File: src/rtl/puzzle_scrambler_pkg.sv
// Shared constants and state encoding for the LED puzzle scrambler.
package puzzle_scrambler_pkg;

    // Defused LED pattern; must match the defused-detect constant elsewhere.
    localparam logic [7:0] TARGET_DEFAULT = 8'hFF;

    // Default width of the step-count input (up to 15 steps).
    localparam int unsigned STEP_W_DEFAULT = 4;

    // Feedback taps of the 8-bit LFSR: bits 7, 5, 4, 3.
    localparam logic [7:0] LFSR_TAPS = 8'b1011_1000;

    // Replacement for an all-zero seed, which would lock the LFSR up.
    localparam logic [7:0] LFSR_NZ_SEED = 8'h01;

    typedef enum logic [1:0] {
        StIdle     = 2'd0,
        StScramble = 2'd1,
        StCheck    = 2'd2,
        StLoad     = 2'd3
    } state_e;

endpackage

File: src/rtl/puzzle_scrambler_if.sv
// Request/result bundle between the game controller and the scrambler.
interface puzzle_scrambler_if #(
    parameter int unsigned STEP_W = 4
);
    logic              start;
    logic [7:0]        seed;
    logic [STEP_W-1:0] steps;
    logic [7:0]        pattern;
    logic              load;
    logic              busy;
    logic              done;

    // Controller side: issues requests, consumes the pattern.
    modport master (
        output start, seed, steps,
        input  pattern, load, busy, done
    );

    // Scrambler side.
    modport slave (
        input  start, seed, steps,
        output pattern, load, busy, done
    );
endinterface

File: src/rtl/puzzle_scrambler_lfsr8_step.sv
// Combinational next-state function of the 8-bit Fibonacci LFSR.
module lfsr8_step
    import puzzle_scrambler_pkg::*;
(
    input  logic [7:0] cur,
    output logic [7:0] nxt
);

    // Shift left, feeding the XOR of the tapped bits into bit 0.
    assign nxt = {cur[6:0], ^(cur & LFSR_TAPS)};

endmodule

File: src/rtl/puzzle_scrambler.sv
// Builds a scrambled, solvable starting LED pattern by applying N self-inverse
// XOR/XNOR steps with an LFSR mask to the defused target, then pulses load.
module puzzle_scrambler
    import puzzle_scrambler_pkg::*;
#(
    parameter logic [7:0]  TARGET = TARGET_DEFAULT,
    parameter int unsigned STEP_W = STEP_W_DEFAULT
) (
    input  logic              CLK,
    input  logic              reset,
    puzzle_scrambler_if.slave bus
);

    state_e            state_q;
    logic [7:0]        lfsr_q;
    logic [7:0]        pattern_q;
    logic [STEP_W-1:0] cnt_q;
    logic              load_q;
    logic              busy_q;
    logic              done_q;

    logic [7:0]        lfsr_nxt;
    logic [7:0]        mixed;

    lfsr8_step u_lfsr_step (
        .cur (lfsr_q),
        .nxt (lfsr_nxt)
    );

    assign mixed = pattern_q ^ lfsr_nxt;

    // Control FSM with all outputs registered.
    always_ff @(posedge CLK or negedge reset) begin
        if (!reset) begin
            state_q   <= StIdle;
            pattern_q <= 8'h00;
            lfsr_q    <= LFSR_NZ_SEED;
            cnt_q     <= '0;
            load_q    <= 1'b0;
            busy_q    <= 1'b0;
            done_q    <= 1'b0;
        end else begin
            case (state_q)
                StIdle: begin
                    if (bus.start) begin
                        lfsr_q    <= (bus.seed == 8'h00) ? LFSR_NZ_SEED : bus.seed;
                        pattern_q <= TARGET;
                        cnt_q     <= bus.steps;
                        done_q    <= 1'b0;
                        busy_q    <= 1'b1;
                        state_q   <= (bus.steps == '0) ? StCheck : StScramble;
                    end
                end
                StScramble: begin
                    lfsr_q    <= lfsr_nxt;
                    pattern_q <= lfsr_nxt[0] ? mixed : ~mixed;
                    cnt_q     <= cnt_q - STEP_W'(1);
                    if (cnt_q == STEP_W'(1)) begin
                        state_q <= StCheck;
                    end
                end
                StCheck: begin
                    // Never hand the player an already-defused board.
                    if (pattern_q == TARGET) begin
                        pattern_q <= pattern_q ^ 8'h01;
                    end
                    state_q <= StLoad;
                end
                StLoad: begin
                    // First LOAD cycle raises the registered pulse, second retires it.
                    if (!load_q) begin
                        load_q <= 1'b1;
                    end else begin
                        load_q  <= 1'b0;
                        busy_q  <= 1'b0;
                        done_q  <= 1'b1;
                        state_q <= StIdle;
                    end
                end
                default: state_q <= StIdle;
            endcase
        end
    end

    assign bus.pattern = pattern_q;
    assign bus.load    = load_q;
    assign bus.busy    = busy_q;
    assign bus.done    = done_q;

endmodule

File: src/flat_wrapper.sv
// flat-port wrapper written by rule: the top's interface ports become plain ports
module puzzle_scrambler_flat import puzzle_scrambler_pkg::*;
#(
    parameter logic [7:0]  TARGET = TARGET_DEFAULT,
    parameter int unsigned STEP_W = STEP_W_DEFAULT
)
  (CLK, reset, bus_start, bus_seed, bus_steps, bus_pattern, bus_load, bus_busy, bus_done);
  puzzle_scrambler_if #(.STEP_W(STEP_W)) bus_i ();
  input  logic CLK;
  input  logic reset;
  input wire logic [$bits(bus_i.start)-1:0] bus_start;
  input wire logic [$bits(bus_i.seed)-1:0] bus_seed;
  input wire logic [$bits(bus_i.steps)-1:0] bus_steps;
  output wire logic [$bits(bus_i.pattern)-1:0] bus_pattern;
  output wire logic [$bits(bus_i.load)-1:0] bus_load;
  output wire logic [$bits(bus_i.busy)-1:0] bus_busy;
  output wire logic [$bits(bus_i.done)-1:0] bus_done;
  assign bus_i.start = bus_start;
  assign bus_i.seed = bus_seed;
  assign bus_i.steps = bus_steps;
  assign bus_pattern = bus_i.pattern;
  assign bus_load = bus_i.load;
  assign bus_busy = bus_i.busy;
  assign bus_done = bus_i.done;
  puzzle_scrambler #(.TARGET(TARGET), .STEP_W(STEP_W)) u_core (.CLK(CLK), .reset(reset), .bus(bus_i));
endmodule
File: config.mk
export PLATFORM = ihp-sg13g2
export DESIGN_NAME = puzzle_scrambler_flat
export DESIGN_NICKNAME = d
export VERILOG_FILES = /design/src/rtl/puzzle_scrambler_pkg.sv /design/src/rtl/puzzle_scrambler_if.sv /design/src/rtl/puzzle_scrambler_lfsr8_step.sv /design/src/rtl/puzzle_scrambler.sv /design/src/flat_wrapper.sv
export SDC_FILE = /design/constraint.sdc
export NUM_CORES = 1
export LEC_CHECK = 0
export BUFFER_PORTS_ARGS = -buffer_cell sg13g2_buf_2
export CELL_PAD_IN_SITES_DETAIL_PLACEMENT = 2
export CELL_PAD_IN_SITES_GLOBAL_PLACEMENT = 2
export CORE_MARGIN = 20
export CORE_UTILIZATION = 37
export DETAILED_ROUTE_END_ITERATION = 6
export GPL_ROUTABILITY_DRIVEN = 0
export PLACE_DENSITY = 0.83
export REMOVE_ABC_BUFFERS = 1
export SLEW_MARGIN = 20
export SYNTH_ARGS = -nofsm -noshare
export SYNTH_HDL_FRONTEND = slang
export SYNTH_HIERARCHICAL = 1
export SYNTH_SLANG_ARGS = --single-unit
File: constraint.sdc
create_clock -name CLK -period 1.2 [get_ports CLK]
set_input_delay 0.12 -clock CLK [delete_from_list [all_inputs] [get_ports CLK]]
set_output_delay 0.12 -clock CLK [all_outputs]
set_load 0.01 [all_outputs]
==> metrics.md, run 1 <==
| Metric | Value |
|---|---|
| Status | `finished, final reports clean` |
| Total GRT Usage | `0.0524` |
| Hold buffer count at cts | `0` |
| Routed length per instance | `29.4 um` |
| Fmax | `0.903 GHz` |
| H-tree levels | `2` |
| Final WL | `5.90 mm` |
| Setup Skew | `0.00396 ns` |
| Pre-antenna DRT Iters | `4` |
| Crit Reg-Reg Endpoint | `u_core/bus.pattern[5]` |
| Main synth FF type | `dfrbpq_1` |
| R2R setup slack | `0.09 ns` |
| Worst-skew pair later-pin latency | `0.20 ns` |
| DR iter-0 viols | `95` |
| Critical path's slowest cell | `dfrbpq_1` |
| CP Buf/Inv Count | `1` |
| CTS sink cnt | `25` |
| Final Critical Period | `1.11 ns` |
| Cell mode on critical path | `xnor2_1` |
| Global route overflow | `0` |
| IO Pins | `26` |
| Setup WS post-layout | `0.0928 ns` |
| Nets | `215` |
| DRC viols | `0` |
| Syn_area_per_cell | `16.4 um2` |
| Area after DPL | `2810 um2` |
| Vias in the first global route | `1442` |
| Initial antenna violation count | `0` |
| Num CTS Buffers | `5` |
| Area grow syn2layout | `8.46%` |
| Synth top area cells | `dfrbpq_1, a22oi_1, o21ai_1` |
| Register area | `1220 um2` |
| Hold EP | `u_core/lfsr_q[0]` |
| Hold slack | `0.118 ns` |
| Multi-input gate area | `1130 um2` |
| ANT cells | `0` |
| Rows | `21` |
| Crit path launch type | `register` |
| Worst path arrival time | `1.18 ns` |
| CTS Buffer Depth | `2` |
| DR vias | `1328` |
| Pre-CTS setup slack | `0.0611 ns` |
| Post-synth top cells | `a22oi_1, dfrbpq_1, o21ai_1` |
| Tapcell Cnt | `0` |
| CTS tree | `built` |
| Die Y | `125 um` |
| Design area | `2910 um2` |
| Root Driver | `buf_4` |
| Worst-margin pin slew | `0.247 ns` |
| Synth top area share | `0.457` |
| Vias per std cell | `6.61` |
| Yosys reg bits | `25` |
| Worst r2r src | `u_core/lfsr_q[4]` |
| Die Wd | `125 um` |
| Worst-path maximum fanout | `8` |
| Pin count of the biggest net entering global routing | `9` |
| Critical Path, Cell by Cell | `xor2_1 -> xnor2_1 -> buf_4 -> xnor2_1 -> nand3_1 -> o21ai_1 -> a22oi_1` |
| First-pass GRT wire length | `9.13 mm` |
| Final setup violation count | `0` |
| Post-DP HPWL | `4.63 mm` |
| Most common cell in the netlist | `a22oi_1` |
| Critical path origin | `u_core/lfsr_q[4]` |
| Library cells used by synthesis | `30` |
| RSZ-0062 raised after global routing | `false` |
| Starting density of the core | `0.398` |
| Area of the core | `6740 um2` |
| Cells after Synth | `164` |
| CP Capture Type | `register` |
| Number of port buffers | `25` |
| Hold Path Depth | `3` |
| CP Class | `register to register` |
| Share of layout cells above drive strength 1 | `0.174` |
| Slew HR | `0.901` |
| Cell taking the most area after synthesis | `dfrbpq_1` |
| Hold Fails Final Rpt | `0` |
| R2R depth | `7` |
| Antenna-violating nets left | `0` |
| Die area | `15700 um2` |
| Hold crit path type | `input port to register` |
| Worst path depth | `7` |
| Max cap viols | `0` |
| Worst endpoint required time | `1.27 ns` |
| Worst-path clk slew | `0.05 ns` |
| Synthesized area | `2680 um2` |
| Setup total negative slack | `0 ns` |
| Max incr delay on CP | `0.20 ns` |
| Number of fill cells in the layout | `466` |
| Hold_sp | `bus_seed[0]` |
| Seq/Total Area, Yosys | `0.457` |
| Crit share post-route | `0.923` |
| CP delay by family, top | `XOR/XNOR gates` |
| Max-slew violation count | `0` |
| Max-fanout violation count | `0` |
| Ys Warns | `5` |
## placed cells by master (no fill, tap or decap)
cell type,count
nor2_2,1
nand3b_1,1
o21ai_1,22
a21oi_1,3
or4_1,1
and3_1,2
nor2b_2,1
buf_2,25
a221oi_1,3
nor2_1,7
xnor2_1,10
nand4_1,2
a22oi_1,26
nor2b_1,1
xor2_1,1
buf_1,21
inv_1,16
nand3_1,10
a21o_1,1
nor3_1,3
buf_4,6
nand2b_1,2
nor4_1,2
nand2b_2,1
nor4_2,1
nand2_1,6
dfrbpq_1,25
or2_1,1
## state kept, by name, indices dropped and copies added, names as in the netlist
register,flops
u_core/cnt_q,4
u_core/bus.pattern,8
u_core/bus.busy,1
u_core/state_q,2
u_core/bus.done,1
u_core/bus.load,1
u_core/lfsr_q,8
## per-layer routing
layer	vias to the layer above	track usage	routed length, um
Metal1	676	-	-
Metal2	637	0.146	3470
Metal3	15	0.0735	2390
Metal4	0	0	39
Metal5	-	0	0
## worst register-to-register path, stage delays in order, from the launching register on
cell      delay (ns)
dfrbpq_1        0.20
xor2_1          0.13
xnor2_1         0.12
buf_4           0.15
xnor2_1         0.13
nand3_1         0.11
o21ai_1         0.06
a22oi_1         0.08
## worst max-delay path by stage
stage	endpoint	slack, ns
after floorplan	u_core/bus.pattern[1]	-0.005
after global placement	u_core/bus.pattern[3]	0.13
after detailed placement	u_core/bus.pattern[7]	0.06
after CTS	u_core/bus.pattern[7]	0.03
after global routing	u_core/bus.pattern[5]	0.005
final	u_core/bus.pattern[5]	0.09
## metrics by stage
| stage | std cells | utilization |
|---|---|---|
| 2_1_floorplan | 146 | - |
| 3_3_place_gp | 192 | 0.416 |
| 3_5_place_dp | 192 | 0.416 |
| 4_1_cts | 200 | 0.429 |
| 5_1_grt | 201 | 0.431 |
| 6_report | 201 | 0.431 |
## area by class of cell
type | instances | share of cell area
timing repair buffer | 47 | 0.135
clock buffer | 5 | 0.0250
clock inverter | 3 | 0.00561
multi-input combinational | 108 | 0.389
inverter | 13 | 0.0243
sequential | 25 | 0.421
## kinds of logic after synthesis
group | count (synthesis) | synth area share
compound gates | 55 | 0.211
xor+xnor | 11 | 0.0596
simple gates | 42 | 0.151
flops | 25 | 0.457
buf+inv | 31 | 0.122
## repair_timing
action,CTS,global route
setup endpoints to repair,0,2
setup buffers,0,1
gates resized for setup,0,1
Power of run 1 is left out: the tool's default activity adds up to more than one toggle a clock period on the data nets, which glitch-free logic cannot reach.
==> run 2: changes to the inputs <==
==> constraint.sdc (replaced) <==
create_clock -name CLK -period 1.2 [get_ports CLK]
set_input_delay 0.24 -clock CLK [delete_from_list [all_inputs] [get_ports CLK]]
set_output_delay 0.24 -clock CLK [all_outputs]
set_load 0.01 [all_outputs]
==> metrics.md, run 2 (synthesis gave the netlist of run 1 again) <==
| Metric | Value |
|---|---|
| DR iter-0 viols | `72 (-24%)` |
| Crit share post-route | `0.941 (+0.0182)` |
| Starting density of the core | `0.398 (unchanged)` |
| Worst endpoint required time | `1.27 ns (about the same)` |
| Max-slew violation count | `0 (unchanged)` |
| Root Driver | `buf_4` |
| Design area | `2910 um2 (about the same)` |
| Metal2 wire length | `3.54 mm (+2.1%)` |
| Cell mode on critical path | `xnor2_1` |
| Multi-input gate area | `1130 um2 (unchanged)` |
| Worst-skew pair later-pin latency | `0.21 ns (about the same)` |
| First-pass GRT wire length | `9.55 mm (+4.6%)` |
| Setup Skew | `0.00757 ns (+0.00361 ns)` |
| Hold slack | `0.233 ns (+0.116 ns)` |
| Max incr delay on CP | `0.20 ns (about the same)` |
| Total GRT Usage | `0.0541 (+0.00169)` |
| ANT cells | `0 (unchanged)` |
| Hold crit path type | `input port to register` |
| Max cap viols | `0 (unchanged)` |
| Final Critical Period | `1.13 ns (+0.0218 ns)` |
| Final Non-Filler Cells | `201 (unchanged)` |
| CTS Buffer Depth | `2 (unchanged)` |
| Area after DPL | `2790 um2 (-0.52%)` |
| Finished Core Util | `0.432 (about the same)` |
| Rows | `21 (unchanged)` |
| Die Wd | `125 um (unchanged)` |
| Pin count of the biggest net entering global routing | `9 (unchanged)` |
| Final WL | `6.01 mm (+1.8%)` |
| Number of port buffers | `25 (unchanged)` |
| Tapcell Cnt | `0 (unchanged)` |
| DR top layer | `Metal4` |
| DRC viols | `0 (unchanged)` |
| DR WL Metal3 | `2.44 mm (+2.1%)` |
| Critical Path, Cell by Cell | `xor2_1 -> xnor2_1 -> buf_4 -> xnor2_1 -> nand3_1 -> o21ai_1 -> a22oi_1` |
| Worst-path clk slew | `0.05 ns (about the same)` |
| IO Pins | `26 (unchanged)` |
| Most frequent cells in the layout | `a22oi_1, buf_2, dfrbpq_1` |
| CP Capture Type | `register` |
| Critical path's slowest cell | `dfrbpq_1` |
| Register area | `1230 um2 (+0.15%)` |
| CTS sink cnt | `25 (unchanged)` |
| DP Cell Count | `190 (-1.0%)` |
| Worst path arrival time | `1.20 ns (+0.02 ns)` |
| Final setup violation count | `0 (unchanged)` |
| Number of fill cells in the layout | `462 (-0.86%)` |
| Vias per std cell | `6.58 (-0.45%)` |
| Initial antenna violation count | `0 (unchanged)` |
| CTS tree | `built` |
| DR vias | `1322 (-0.45%)` |
| Pre-antenna DRT Iters | `4 (unchanged)` |
| Crit path launch type | `register` |
| Post-DP HPWL | `4.60 mm (-0.64%)` |
| CP Class | `register to register` |
| Area grow syn2layout | `8.53% (about the same)` |
| Antenna-violating nets left | `0 (unchanged)` |
| Most common cell after layout, fill and taps aside | `a22oi_1` |
| Slew HR | `0.901 (about the same)` |
| Die Y | `125 um (unchanged)` |
| Share of layout cells above drive strength 1 | `0.179 (+0.00498)` |
| Fmax | `0.886 GHz (-1.9%)` |
| Routed length per instance | `29.9 um (+1.8%)` |
| H-tree levels | `2 (unchanged)` |
| Worst-path maximum fanout | `8 (unchanged)` |
| Hold Fails Final Rpt | `0 (unchanged)` |
| Die area | `15700 um2 (unchanged)` |
| Max-fanout violation count | `0 (unchanged)` |
| Area of the core | `6740 um2 (unchanged)` |
| Status | `finished, final reports clean` |
| Vias in the first global route | `1423 (-1.3%)` |
| Global route overflow | `0 (unchanged)` |
| Metal4 Wirelength | `22 um (-44%)` |
| Worst-margin pin slew | `0.249 ns (+0.00197 ns)` |
| Nets | `215 (unchanged)` |
| Num CTS Buffers | `5 (unchanged)` |
==> run 2: critical path: cells and delay by family, from the launching register on <==
kind / cells / cell delay [ns]
compound gates: 2 / 0.14
buf+inv: 1 / 0.15
flops: 1 / 0.20
xor+xnor: 3 / 0.39
simple gates: 1 / 0.12
==> run 2: layout make-up <==
class                      instances  share of cell area
multi-input combinational        108               0.388
timing repair buffer              47               0.135
inverter                          13              0.0243
clock buffer                       5              0.0249
sequential                        25               0.421
clock inverter                     3             0.00561
==> run 2: per-stage QoR <==
stage | setup TNS, ns | worst slack [ns]
floorplan | -0.0319 | -0.00490
global placement | 0 | 0.111
detailed placement | 0 | 0.0229
CTS | 0 | 0.00922
global route | -0.0381 | -0.0166
finish | 0 | 0.0709
==> run 2: final timing paths <==
path / from / to / slack [ns] / cells past startpoint
min in group asynchronous: reset / u_core/lfsr_q[7] / 0.28 / 1
hold reg to reg: u_core/bus.done / u_core/bus.done / 0.31 / 2
hold / removal: bus_seed[0] / u_core/lfsr_q[0] / 0.23 / 3
max in group asynchronous: reset / u_core/bus.pattern[4] / 0.60 / 2
setup reg to reg: u_core/lfsr_q[5] / u_core/bus.pattern[4] / 0.07 / 7
setup / recovery: u_core/lfsr_q[5] / u_core/bus.pattern[4] / 0.07 / 7
==> run 2: routing by layer <==
metal / track usage / vias to the layer above
Metal3: 0.0792 / 8
Metal5: 0 / -
Metal4: 0 / 0
Metal2: 0.146 / 637
Metal1: - / 677
==> run 2: timing repair <==
item                                    4_1_cts  5_1_grt
endpoints found under the setup margin        0        6
setup buffers                                 0        3
hold buffers                                  0        0
resized for setup                             0        2
Power of run 2 is left out for the same reason.
==> run 3: changes to the inputs <==
- REMOVE_ABC_BUFFERS: 1 -> unset
==> metrics.md, run 3 (synthesis gave the netlist of run 1 again) <==
| Metric | Value |
|---|---|
| CP Capture Type | `register` |
| Tapcell Cnt | `0 (unchanged)` |
| Global route overflow | `0 (unchanged)` |
| Starting density of the core | `0.398 (unchanged)` |
| Pin count of the biggest net entering global routing | `9 (unchanged)` |
| DR iter-0 viols | `60 (-17%)` |
| Metal4 Wirelength | `33 um (+50%)` |
| Critical Path, Cell by Cell | `xnor2_1 -> xnor2_1 -> buf_2 -> xnor2_1 -> nand3_1 -> o21ai_1 -> a22oi_1` |
| Most frequent cells in the layout | `buf_2, a22oi_1, dfrbpq_1` |
| Metal2 wire length | `3.37 mm (-4.7%)` |
| DR vias | `1327 (+0.38%)` |
| Total GRT Usage | `0.0535 (-0.000648)` |
| Max-fanout violation count | `0 (unchanged)` |
| Hold buffer count at cts | `0 (unchanged)` |
| Hold Fails Final Rpt | `0 (unchanged)` |
| CP Buf/Inv Count | `1 (unchanged)` |
| CTS tree | `built` |
| Area grow syn2layout | `8.59% (about the same)` |
| Vias in the first global route | `1451 (+2.0%)` |
| Setup Skew | `0.00417 ns (-0.00341 ns)` |
| Number of fill cells in the layout | `454 (-1.7%)` |
| Status | `finished, final reports clean` |
| Crit share post-route | `0.924 (-0.0168)` |
| Final WL | `5.96 mm (-0.72%)` |
| Worst-path clk slew | `0.05 ns (about the same)` |
| Crit path launch type | `register` |
| Worst endpoint required time | `1.27 ns (about the same)` |
| Worst-skew pair later-pin latency | `0.20 ns (about the same)` |
| Die Wd | `125 um (unchanged)` |
| DRC viols | `0 (unchanged)` |
| Worst-path maximum fanout | `5 (-3)` |
| Slew HR | `0.903 (+0.00280)` |
| CP Class | `register to register` |
| Resize count post-CTS | `0 (unchanged)` |
| DR WL Metal3 | `2.56 mm (+4.6%)` |
| Area of the core | `6740 um2 (unchanged)` |
| Max cap viols | `0 (unchanged)` |
| Critical path's slowest cell | `dfrbpq_1` |
| Rows | `21 (unchanged)` |
| Root Driver | `buf_4` |
| Fmax | `0.902 GHz (+1.8%)` |
| Share of layout cells above drive strength 1 | `0.178 (-0.000887)` |
| Synth Net Count | `179` |
| Post-DP HPWL | `4.59 mm (-0.27%)` |
| Worst path arrival time | `1.18 ns (-0.02 ns)` |
| Die area | `15700 um2 (unchanged)` |
| RSZ-0062 raised after global routing | `false` |
| First-pass GRT wire length | `9.49 mm (-0.61%)` |
| Final Critical Period | `1.11 ns (-0.0202 ns)` |
| Pre-antenna DRT Iters | `3 (-1)` |
| Final Non-Filler Cells | `202 (+0.50%)` |
| Final setup violation count | `0 (unchanged)` |
| Routed length per instance | `29.5 um (-1.2%)` |
| Finished Core Util | `0.432 (about the same)` |
| R2R setup slack | `0.09 ns (+0.02 ns)` |
| Cell mode on critical path | `xnor2_1` |
| CP delay by family, top | `XOR/XNOR gates` |
| Vias per std cell | `6.57 (-0.12%)` |
| Antenna-violating nets left | `0 (unchanged)` |
| Max-slew violation count | `0 (unchanged)` |
| Initial antenna violation count | `0 (unchanged)` |
| Num CTS Buffers | `5 (unchanged)` |
| CTS Buffer Depth | `2 (unchanged)` |
| Worst-margin pin slew | `0.242 ns (-0.00701 ns)` |
| CTS sink cnt | `25 (unchanged)` |
| DP Cell Count | `188 (-1.1%)` |
| Number of port buffers | `25 (unchanged)` |
| Max incr delay on CP | `0.21 ns (about the same)` |
| Most common cell after layout, fill and taps aside | `buf_2` |
| Die Y | `125 um (unchanged)` |
| Hold crit path type | `input port to register` |
| IO Pins | `26 (unchanged)` |
| ANT cells | `0 (unchanged)` |
| Nets | `216 (+0.47%)` |
| H-tree levels | `2 (unchanged)` |
run 3: cell type report:
cell class / count / area [um2] / area share
Clock inverter: 3 / 16.3 / 0.00561
Sequential cell: 25 / 1220 / 0.421
Timing Repair Buffer: 48 / 397 / 0.136
Multi-Input combinational cell: 108 / 1130 / 0.388
Clock buffer: 5 / 72.6 / 0.0249
Inverter: 13 / 70.8 / 0.0243
run 3: stage by stage:
step / worst slack [ns] / area (um2) / hold slack [ns] / setup TNS [ns]
after floorplan: 0.228 / 2680 / 0.298 / 0
after global placement: -0.0228 / 2780 / 0.285 / -0.0423
after detailed placement: -0.141 / 2780 / 0.314 / -0.626
after CTS: 0.0961 / 2890 / 0.245 / 0
after global routing: 0.00809 / 2910 / 0.241 / 0
final: 0.0911 / 2910 / 0.253 / 0
run 3: per-layer routing:
layer / global-route usage / share of wire / vias up
Metal5: 0 / 0 / -
Metal4: 0.000300 / 0.0055 / 0
Metal3: 0.0835 / 0.43 / 8
Metal2: 0.137 / 0.57 / 642
Metal1: - / - / 677
run 3: final timing paths:
kind                                  start                     to  cells after the start
setup / recovery           u_core/lfsr_q[7]  u_core/bus.pattern[4]                      7
hold / removal                  bus_seed[0]       u_core/lfsr_q[0]                      3
setup reg to reg           u_core/lfsr_q[7]  u_core/bus.pattern[4]                      7
hold reg to reg             u_core/bus.done        u_core/bus.done                      2
max in group asynchronous             reset  u_core/bus.pattern[3]                      2
min in group asynchronous             reset       u_core/lfsr_q[6]                      1
run 3: repair_timing:
action,in CTS,in global routing
cloned,0,0
endpoints found under the setup margin,7,4
setup buffers,3,3
pin swaps,1,4
run 3: worst reg2reg max path, delay by kind of cell (launching register included):
kind	cells	stage delay (ns)
AOI/OAI and AO/OA	2	0.14
xor gates and xnor gates	3	0.39
buffers and inverters	1	0.14
DFF	1	0.21
and+or+nand+nor	1	0.11
Power of run 3 is left out for the same reason.
